`config.mk`:
```
export PLATFORM = asap7
export DESIGN_NAME = alu_serial
export DESIGN_NICKNAME = d
export VERILOG_FILES = /design/src/rtl/alu_serial.sv
export SDC_FILE = /design/constraint.sdc
export NUM_CORES = 1
export LEC_CHECK = 0
export BUFFER_PORTS_ARGS = -buffer_cell BUFx2_ASAP7_75t_R
export CORE_ASPECT_RATIO = 0.6
export CORE_UTILIZATION = 57
export CORNER = TC
export CTS_BUF_LIST = BUFx16f_ASAP7_75t_R
export CTS_CLUSTER_DIAMETER = 5
export DETAILED_ROUTE_END_ITERATION = 6
export GPL_ROUTABILITY_DRIVEN = 0
export PLACE_DENSITY = 0.82
export SLEW_MARGIN = 10
export SYNTH_ARGS = -nofsm -noshare
export SYNTH_HDL_FRONTEND = slang
export SYNTH_SLANG_ARGS = --single-unit
```
`constraint.sdc`:
```
# times in ps, capacitances in fF
create_clock -name clk -period 410 [get_ports clk]
set_clock_uncertainty 20 [all_clocks]
set_input_delay 20.5 -clock clk [delete_from_list [all_inputs] [get_ports clk]]
set_output_delay 20.5 -clock clk [all_outputs]
set_load 5 [all_outputs]
```
`src/rtl/alu_serial.sv`:
```
// Digit-serial ALU: processes DIGIT bits of the operands per clock, LSB digit first,
// and presents result and status flags behind a valid/ready handshake.
module alu_serial #(
   parameter int WIDTH = 64,
   parameter int DIGIT = 4
) (
   input  logic             clk,
   input  logic             reset,
   input  logic             in_valid,
   output logic             in_ready,
   input  logic [WIDTH-1:0] a,
   input  logic [WIDTH-1:0] b,
   input  logic [2:0]       control,
   output logic             out_valid,
   input  logic             out_ready,
   output logic [WIDTH-1:0] result,
   output logic             zero,
   output logic             negative,
   output logic             overflow,
   output logic             carry_out
);

   localparam int BEATS = WIDTH / DIGIT;
   localparam int CW = (BEATS > 1) ? $clog2(BEATS) : 1;
   localparam logic [CW-1:0] LAST = CW'(BEATS - 1);

   localparam logic [2:0] OP_PASS = 3'b000;
   localparam logic [2:0] OP_ADD  = 3'b010;
   localparam logic [2:0] OP_SUB  = 3'b011;
   localparam logic [2:0] OP_AND  = 3'b100;
   localparam logic [2:0] OP_OR   = 3'b101;
   localparam logic [2:0] OP_XOR  = 3'b110;

   typedef enum logic [1:0] {IDLE, RUN, DONE} state_t;

   state_t state;
   state_t stateNext;

   logic [WIDTH-1:0] opA;
   logic [WIDTH-1:0] opB;
   logic [2:0]       opCode;
   logic             carry;
   logic [CW-1:0]    beat;

   logic [DIGIT-1:0] aDigit;
   logic [DIGIT-1:0] bDigit;
   logic [DIGIT-1:0] digitOut;
   logic [DIGIT:0]   digitSum;
   logic             carryIntoMsb;
   logic             lastBeat;
   logic             isArith;
   logic [WIDTH-1:0] resultShifted;

   // Operands shift right each beat, so the active digit always sits at the bottom.
   always_comb begin
      aDigit       = opA[DIGIT-1:0];
      bDigit       = opB[DIGIT-1:0];
      digitSum     = {1'b0, aDigit} + {1'b0, bDigit} + {{DIGIT{1'b0}}, carry};
      carryIntoMsb = aDigit[DIGIT-1] ^ bDigit[DIGIT-1] ^ digitSum[DIGIT-1];
      lastBeat     = (beat == LAST);
      isArith      = (opCode == OP_ADD) || (opCode == OP_SUB);
      case (opCode)
         OP_PASS:        digitOut = bDigit;
         OP_ADD, OP_SUB: digitOut = digitSum[DIGIT-1:0];
         OP_AND:         digitOut = aDigit & bDigit;
         OP_OR:          digitOut = aDigit | bDigit;
         OP_XOR:         digitOut = aDigit ^ bDigit;
         default:        digitOut = '0;
      endcase
   end

   // New digits enter at the top of the result; after BEATS shifts digit 0 lands at the LSB.
   generate
      if (DIGIT == WIDTH) begin : gFull
         assign resultShifted = digitOut;
      end else begin : gSlice
         assign resultShifted = {digitOut, result[WIDTH-1:DIGIT]};
      end
   endgenerate

   // Next-state and handshake outputs.
   always_comb begin
      stateNext = state;
      in_ready  = 1'b0;
      out_valid = 1'b0;
      case (state)
         IDLE: begin
            in_ready = 1'b1;
            if (in_valid) stateNext = RUN;
         end
         RUN: begin
            if (lastBeat) stateNext = DONE;
         end
         DONE: begin
            out_valid = 1'b1;
            if (out_ready) stateNext = IDLE;
         end
         default: stateNext = IDLE;
      endcase
   end

   // Subtraction is A + ~B + 1: B is inverted on capture and the carry preset to 1.
   always_ff @(posedge clk) begin
      if (reset) begin
         state     <= IDLE;
         opA       <= '0;
         opB       <= '0;
         opCode    <= '0;
         carry     <= 1'b0;
         beat      <= '0;
         result    <= '0;
         zero      <= 1'b0;
         negative  <= 1'b0;
         overflow  <= 1'b0;
         carry_out <= 1'b0;
      end else begin
         state <= stateNext;
         case (state)
            IDLE: begin
               if (in_valid) begin
                  opA       <= a;
                  opB       <= (control == OP_SUB) ? ~b : b;
                  opCode    <= control;
                  carry     <= (control == OP_SUB);
                  beat      <= '0;
                  result    <= '0;
                  zero      <= 1'b0;
                  negative  <= 1'b0;
                  overflow  <= 1'b0;
                  carry_out <= 1'b0;
               end
            end
            RUN: begin
               opA    <= opA >> DIGIT;
               opB    <= opB >> DIGIT;
               carry  <= digitSum[DIGIT];
               beat   <= beat + CW'(1);
               result <= resultShifted;
               if (lastBeat) begin
                  zero      <= (resultShifted == '0);
                  negative  <= resultShifted[WIDTH-1];
                  overflow  <= isArith & (carryIntoMsb ^ digitSum[DIGIT]);
                  carry_out <= isArith & digitSum[DIGIT];
               end
            end
            default: ;
         endcase
      end
   end

endmodule

```
After elaboration in Yosys (flattened, before gate mapping)
Cells that the tools add are included.
Operators by class
  bitwise operators: 9
  equal/unequal tests: 12
  reductions and logical operators: 10
  $add $sub $neg: 3
  multiplexer cells: 27
Operators by type and width (number)
  64-bit one-hot mux with 2 select lines: 3
  64-bit 2-to-1 mux: 4
  64-bit logical NOT: 1
  64-bit inverter: 1
  4-bit one-hot mux with 5 select lines: 1
  1-bit one-hot mux with 2 select lines: 5
  3-bit by 2-bit equality test with 1-bit output (second input constant): 3
  3-bit equality test (second input constant): 3
  1-bit 2-to-1 mux: 8
  4-bit one-hot mux with 2 select lines: 1
  2-bit 2-to-1 mux: 3
  2-bit != test (second input constant): 3
  2-bit one-hot mux with 3 select lines: 1
  3-bit AND reduction: 2
  4-bit by 4-bit adder with 5-bit output: 1
  5-bit by 1-bit adder with 5-bit output: 1
  4-bit by 1-bit adder with 4-bit output (second input constant): 1
  4-bit bitwise AND: 1
  4-bit equality test (second input constant): 1
  4-bit 2-to-1 mux: 1
  4-bit bitwise OR: 1
  2-bit AND reduction: 2
  4-bit bitwise XOR: 1
  3-bit logical NOT: 1
  other kinds (8): 11
Storage, ports and cells
  logic and storage cells: 72
  bits in registers: 206
  input port bits: 135
  output and inout port bits: 70

Logic depth before layout (Yosys ltp)
Gate-level depths: netlist (run 1).
  depth after elaboration: 7
  gate-level depth with buffers: 10
  gate-level depth less buffers: 10

Worst setup path before layout (run 1)
Ideal clock, no wire load.
  path type: register to register
  from: reg opB[0]
  to: reg zero
  data required time: 373.0 ps
  stages on the path, launching flop included: 11
  library setup time: 17.0 ps
  arrival time: 331.6 ps
  path slack: 41.4 ps
  cell sequence: DFFHQNx1 INVx1 FAx1 MAJx2 MAJx2 INVx1 FAx1 AO21x1 AO221x2 AND3x1 AO21x2
On the way
  word-level cells in the longest chain between the ends: 6
  elaborated cells on any way between the ends: 9
RTL lines
  start, declared: RTL line 40  | logic [WIDTH-1:0] opB;
  start signal, assigned: RTL line 122  | opB <= (control == OP_SUB) ? ~b : b;
  start signal, assigned: RTL line 135  | opB <= opB >> DIGIT;
  4-bit by 4-bit adder with 5-bit output: RTL line 58  | digitSum = {1'b0, aDigit} + {1'b0, bDigit} + {{DIGIT{1'b0}}, carry};
  5-bit by 1-bit adder with 5-bit output: RTL line 58
  4-bit one-hot mux with 5 select lines (*): RTL line 62  | case (opCode)
  64-bit logical NOT (*): RTL line 140  | zero <= (resultShifted == '0);
  1-bit 2-to-1 mux (*): RTL line 139  | if (lastBeat) begin
  1-bit one-hot mux with 2 select lines (*): RTL line 118  | case (state)
  end signal, assigned: RTL line 140
  end, declared: RTL line 17  | output logic zero,
Mark *: on every way between the ends. The rest lies on a longest branch, timed or not. The select of a mux whose other input is x is not followed.
A chain may end at the register's enable or synchronous reset.

Worst setup path after layout (run 1)
Ends and elaborated chain as after synthesis.

==> key figures, run 1 <==
Setup path
  • Req. time, crit path: around 450 ps
  • Setup crit end kind: register
  • CP Max Fanout: 4
  • Worst R2R Start: opB[0]
  • R2R setup slack: 21 ps
  • Kind of critical path: register to register
  • Setup crit start kind: register
  • CP Launch Point: opB[0]
  • RR Endpoint: zero
  • FF-to-FF path depth: 10
  • Critical Path AT: about 420 ps

STA
  • Hold slack: -2.11 ps
  • Final worst slack: 20.8 ps
  • Final Critical Period: roughly 390 ps
  • Final Hold Viols: 2
  • Fmax: 2570 MHz
  • Final Cycle Share: 0.949
  • Setup TNS: 0 ps
  • Max Slew Vio Count: 0
  • # setup viols final: 0
  • Slew @ Worst Pin: ~260 ps
  • Max_slew headroom: 0.181
  • Unrepaired setup endpoints after global routing: no

Power and ir drop
  • Sw power: approximately 420 uW
  • Internal power: about 1100 uW
  • Leak: ~0.15 uW
  • VDD IR max: approximately 3.8 mV
  • Overall Power: between 1500 and 2000 uW
  • Comb pwr share: 0.182
  • Power per Cell Area: 8510 nW/um2
  • Sequential share of power: 0.431
  • Sw Share: 0.272
  • Clock share of power: 0.386

Global routing
  • Largest net degree at the start of global routing: 73
  • First-pass GRT wire length: 4.99 mm
  • Total grt overflow: 0
  • Vias in the first global route: 10,100
  • Global Route Usage Sum: 0.115

Synth
  • Share of Yosys cell area claimed by the top area cell type: 0.416
  • Synth Flop Type: DFFHQNx1
  • Most frequent cell after synthesis: DFFHQNx1
  • Top cells by count, synth: DFFHQNx1, INVx1, OAI22x1, NAND2x1, NOR2x1
  • Avg Inst Size Synth: 0.155 um2
  • Flop and latch count out of synthesis: about 210
  • Largest area contributor in the synthesized netlist: DFFHQNx1
  • Post-synth ARST share: 0
  • Sequential fraction of the synthesis area: 0.416
  • Yosys Warn Count: 1
  • Cell variety after synth: 39
  • Top post-synthesis cells by area: DFFHQNx1, AOI211x1, OA222x2
  • Syn Nets: 1,071
  • Post-synthesis cell count: a little over 900
  • Post-Syn Area: between 100 and 150 um2

Floorplanning
  • Initial core utilization: 0.581
  • Die height: 14.3 um
  • Die width: around 23 um
  • # rows: 45
  • Core Region: about 250 um2
  • Die ar.: between 300 and 400 um2
  • I/O pins: between 200 and 250

Clocking
  • CTS tree: built
  • Max clock buf depth: 3
  • Clock sink total: around 210
  • Post-CTS Resized: 0
  • CTS Root Cell: BUFx16f
  • Worst-skew pair later-pin latency: a little over 70 ps
  • Num CTS Buffers: 17
  • # H-tree levels: 1
  • Worst-path clk slew: approximately 16 ps

Layout
  • N_diodes: 0
  • Share of layout cells above drive strength 1: 0.510
  • Synth-to-layout area growth: 26.4%
  • Net count, final: 1,480
  • Layout fillers: between 1,000 and 1,500
  • Final core utilization: 0.734

Worst hold path
  • Worst Hold Launch: b[52]
  • Worst hold endpoint: opB[52]
  • Worst min-delay path category: input pin to register
  • Hold Path Stages: 5

Placed design
  • Pre-CTS WS: between 20 and 25 ps
  • HPWL Detailed: approximately 1.9 mm
  • IO Port Bufs: about 200

Run status
  • Failing checks: hold timing
  • Status: finished with violations

Routing
  • Top sig layer: M5
  • Vias per Instance: 7.58
  • Wire length on M4: just under 300 um
  • Post-Route WL: ~3.2 mm
  • DRT iter0 DRCs: roughly 350
  • Drt drc: 0
  • Wire length per cell: 2.20 um
  • Final ANT Viol Nets: 0
  • Vias: around 11,000
  • M2 wire length: between 1 and 1.5 mm
  • DR pass1 iterations: 5
  • WL M3: around 1.5 mm

Run
  • Max cap viols: 0
-- layer usage --
metal | global-route usage | vias to the layer above
M2 | 0.286 | 5860
M3 | 0.218 | 776
M4 | 0.0257 | 161
M6 | 0 | 0
M1 | - | 4135
M7 | 0 | -
M5 | 0.0314 | 0
-- worst max-delay path by stage --
stage | endpoint | cells after the start
after global routing | zero | 10
after global placement | result[63] | 10
final | zero | 10
after floorplan | zero | 10
after CTS | zero | 10
after detailed placement | zero | 10
-- critical path, stage by stage (launching register included) --
cell      delay (ps)
DFFHQNx1          61
INVx1             25
FAx1              36
MAJx2             37
MAJx2             29
INVx1             16
FAx1              44
AO21x1            25
AO221x2           35
AND3x1            28
AO21x2            21
-- through the flow --
step                instances  hold WS [ps]  instance area (um2)
floorplan                 933          15.8                  144
global placement         1154          32.4                  155
detailed placement       1154          32.9                  155
CTS                      1421         -20.9                  181
global route             1442        -0.753                  183
finish                   1442         -2.11                  183
-- registers in the layout, indices dropped and copies added (netlist names) --
| name | count |
|---|---|
| carry | 1 |
| negative | 1 |
| result | 64 |
| opB | 64 |
| opA | 64 |
| zero | 1 |
| opCode | 3 |
| overflow | 1 |
| state | 2 |
| carry_out | 1 |
| beat | 4 |
-- what timing repair did --
action,4_1_cts,5_1_grt
hold endpoints to repair,133,17
setup buffers,0,0
hold buffers,238,21
-- cell usage in the layout, fill, tap and decap left out, drive strengths merged --
| master | count |
|---|---|
| OAI21 | 3 |
| INV | 95 |
| AND5 | 7 |
| AOI211 | 60 |
| XNOR2 | 65 |
| OA211 | 64 |
| AOI22 | 1 |
| AOI21 | 5 |
| AO21 | 14 |
| NAND3 | 1 |
| AND2 | 15 |
| OA21 | 8 |
| OR3 | 6 |
| OR2 | 1 |
| NOR2 | 66 |
| AO22 | 1 |
| DFFHQN | 206 |
| NAND2 | 69 |
| BUF | 498 |
| AND3 | 3 |
| CKINVDC | 4 |
| OAI22 | 71 |
| OR4 | 4 |
| OA222 | 60 |
| AO221 | 4 |
| FA | 3 |
| AO32 | 4 |
| OA22 | 1 |
| MAJ | 2 |
| AND4 | 11 |
-- cell type report --
type / count / area [um2] / share of cell area
Multi-Input combinational cell: 549 / 71.9 / 0.394
Inverter: 89 / 3.92 / 0.0215
Clock buffer: 19 / 6.09 / 0.0334
Tap cell: 90 / 2.62 / 0.0144
Clock inverter: 10 / 2.08 / 0.0114
Timing Repair Buffer: 479 / 35.8 / 0.196
Sequential cell: 206 / 60.1 / 0.329
-- cell families after synthesis --
group                      Yosys count  synth area share
AOI/OAI and AO/OA                  296             0.300
xor gates and xnor gates            65            0.0763
buffers and inverters              178            0.0856
adders and majority gates            5           0.00606
and+or+nand+nor                    183             0.116
DFF                                206             0.416
-- power groups by stage --
stage | logic (uW) | clock network, uW | registers [uW]
2_1_floorplan | 209 | 0 | 681
6_report | 283 | 600 | 670
3_3_place_gp | 236 | 0 | 687
3_5_place_dp | 237 | 0 | 687
5_1_grt | 296 | 620 | 671
4_1_cts | 276 | 603 | 670
Note: power is estimated with default switching activity, not from simulation.
==> run 2: changes to the inputs <==
PLACE_DENSITY = 0.9   (was 0.82)
==> run 2 against run 1 <==
The run now ends clean; cell area grew 0.20%; combinational power is essentially flat; critical path depth is the same; via count grew 2.2%; critical path type unchanged; largest cell class unchanged.
==> key figures, run 2 (same netlist as run 1, synthesis figures left out) <==
Run status
  • Status: finished, final reports clean

Power and ir drop
  • Sw power: around 440 uW
  • Sequential share of power: 0.433
  • Internal power: around 1100 uW
  • VDD IR max: between 4 and 5 mV
  • Comb pwr share: 0.185
  • Sw Share: 0.285
  • Power per Cell Area: between 8000 and 9000 nW/um2
  • Clock share of power: 0.382
  • Overall Power: about 1500 uW
  • Leak: approximately 0.15 uW

STA
  • Final Cycle Share: 0.960
  • Final Critical Period: roughly 390 ps
  • Hold slack: 0.989 ps
  • Max Slew Vio Count: 0
  • Max_slew headroom: 0.0757
  • Fmax: between 2000 and 3000 MHz
  • Unrepaired setup endpoints after global routing: no
  • # setup viols final: 0
  • Slew @ Worst Pin: 296 ps
  • Final Hold Viols: 0
  • Setup TNS: 0 ps

Routing
  • DRT iter0 DRCs: between 400 and 500
  • DR pass1 iterations: 4
  • Post-Route WL: roughly 3.3 mm
  • Vias per Instance: ~7.8
  • WL M3: approximately 1.6 mm
  • Wire length per cell: roughly 2.3 um
  • Wire length on M4: roughly 340 um
  • Drt drc: 0
  • M2 wire length: roughly 1.2 mm
  • Final ANT Viol Nets: 0
  • Vias: around 11,000

Global routing
  • Largest net degree at the start of global routing: between 90 and 100
  • First-pass GRT wire length: ~5.2 mm
  • M4 usage: 0.0256
  • GR M2 Demand/Resource: 0.297
  • Global Route Usage Sum: 0.121
  • Total grt overflow: 0
  • Vias in the first global route: approximately 10,000
  • M3 usage: 0.233
  • Busiest grt layer: M2

Floorplanning
  • Die height: approximately 14 um
  • Core Region: about 250 um2
  • I/O pins: around 210
  • # rows: 45
  • Die width: roughly 23 um
  • Die ar.: ~320 um2
  • Initial core utilization: 0.581

Layout
  • N_diodes: 0
  • Commonest non-fill, non-tap cell in the layout: BUFx2
  • Largest registers: opA: 64 flops, opB: 64 flops, result: 64 flops
  • Synth-to-layout area growth: 26.7%
  • Share of layout cells above drive strength 1: 0.509
  • Net count, final: around 1,500
  • Most frequent cells in the layout: BUFx2, DFFHQNx1, INVx1

Clocking
  • CTS tree: built
  • Max clock buf depth: 3
  • Num CTS Buffers: 16
  • Clock sink total: between 200 and 250
  • CTS Root Cell: BUFx16f
  • Worst-path clk slew: 16 ps
  • Worst-skew pair later-pin latency: approximately 71 ps
  • # H-tree levels: 1

Setup path
  • Slowest cell on crit path: DFFHQNx1
  • CP Max Fanout: 4
  • Kind of critical path: register to register
  • Setup crit start kind: register
  • Peak per-stage delay on the critical path: around 64 ps
  • RR Endpoint: zero
  • Req. time, crit path: around 440 ps
  • CP Launch Point: opA[0]
  • Setup crit end kind: register
  • R2R setup slack: 16 ps
  • FF-to-FF path depth: 10
  • Setup crit end: zero
  • Worst R2R Start: opA[0]
  • Critical Path AT: approximately 430 ps
  • CP cell instances: INVx1, FAx1, MAJx2, MAJx2, INVx1, FAx1, AO21x1, AO221x2, AND3x1, AO21x2

Placed design
  • HPWL Detailed: roughly 2 mm
  • IO Port Bufs: between 200 and 250

Run
  • Max cap viols: 0

Worst hold path
  • Worst min-delay path category: input pin to register
## run 2: final cells by class
| cell class | count | area, um2 |
|---|---|---|
| inverters | 89 | 3.92 |
| fillers | 994 | 65.8 |
| well taps | 90 | 2.62 |
| clock inverters | 11 | 3.21 |
| clock buffers | 17 | 5.45 |
| flip-flops and latches | 206 | 60.1 |
| multi-input cells | 549 | 71.9 |
| repair buffers | 477 | 35.7 |
## run 2: layer usage
layer | vias up | part of all wire
M1 | 4128 | -
M6 | 0 | 0
M2 | 5982 | 0.37
M5 | 0 | 0.046
M4 | 176 | 0.10
M3 | 890 | 0.48
M7 | - | 0
## run 2: power by group through the flow
stage / logic [uW] / clock network [uW] / registers, uW
finish: 285 / 588 / 668
global placement: 235 / 0 / 686
floorplan: 209 / 0 / 681
detailed placement: 237 / 0 / 687
global route: 296 / 607 / 669
CTS: 276 / 590 / 669
## run 2: timing repair
action / CTS / global route
endpoints found under the hold margin: 134 / 18
endpoints found under the setup margin: 0 / 0
hold buffers: 237 / 21
gates resized for setup: 0 / 0
setup buffers: 0 / 0
## run 2: worst max-delay path: cells and delay by family (launching register included)
kind | cells | cell delay (ps)
adder cells (fa/ha/maj) | 4 | 145
AO/OA/AOI/OAI | 3 | 80
buffers and inverters | 2 | 43
flip-flops | 1 | 64
AND/OR/NAND/NOR | 1 | 28
## run 2: worst min-delay path by stage
stage	start	endpoint	slack [ps]	cells past startpoint
after floorplan	out_ready	state[1]	16	2
after global placement	beat[3]	beat[3]	32	1
after detailed placement	overflow	overflow	33	1
after CTS	b[45]	opB[45]	-17	4
after global routing	b[47]	opB[47]	0.08	5
final	b[53]	opB[53]	1	5
## run 2: stage by stage
step                      std cells  utilization  instance area, um2  setup slack (ps)
after floorplan                 933            -                 144              41.4
after global placement         1153        0.625                 155              31.8
after detailed placement       1153        0.625                 155              18.2
after CTS                      1418        0.729                 181              17.3
after global routing           1439        0.735                 183              8.24
final                          1439        0.735                 183              16.4
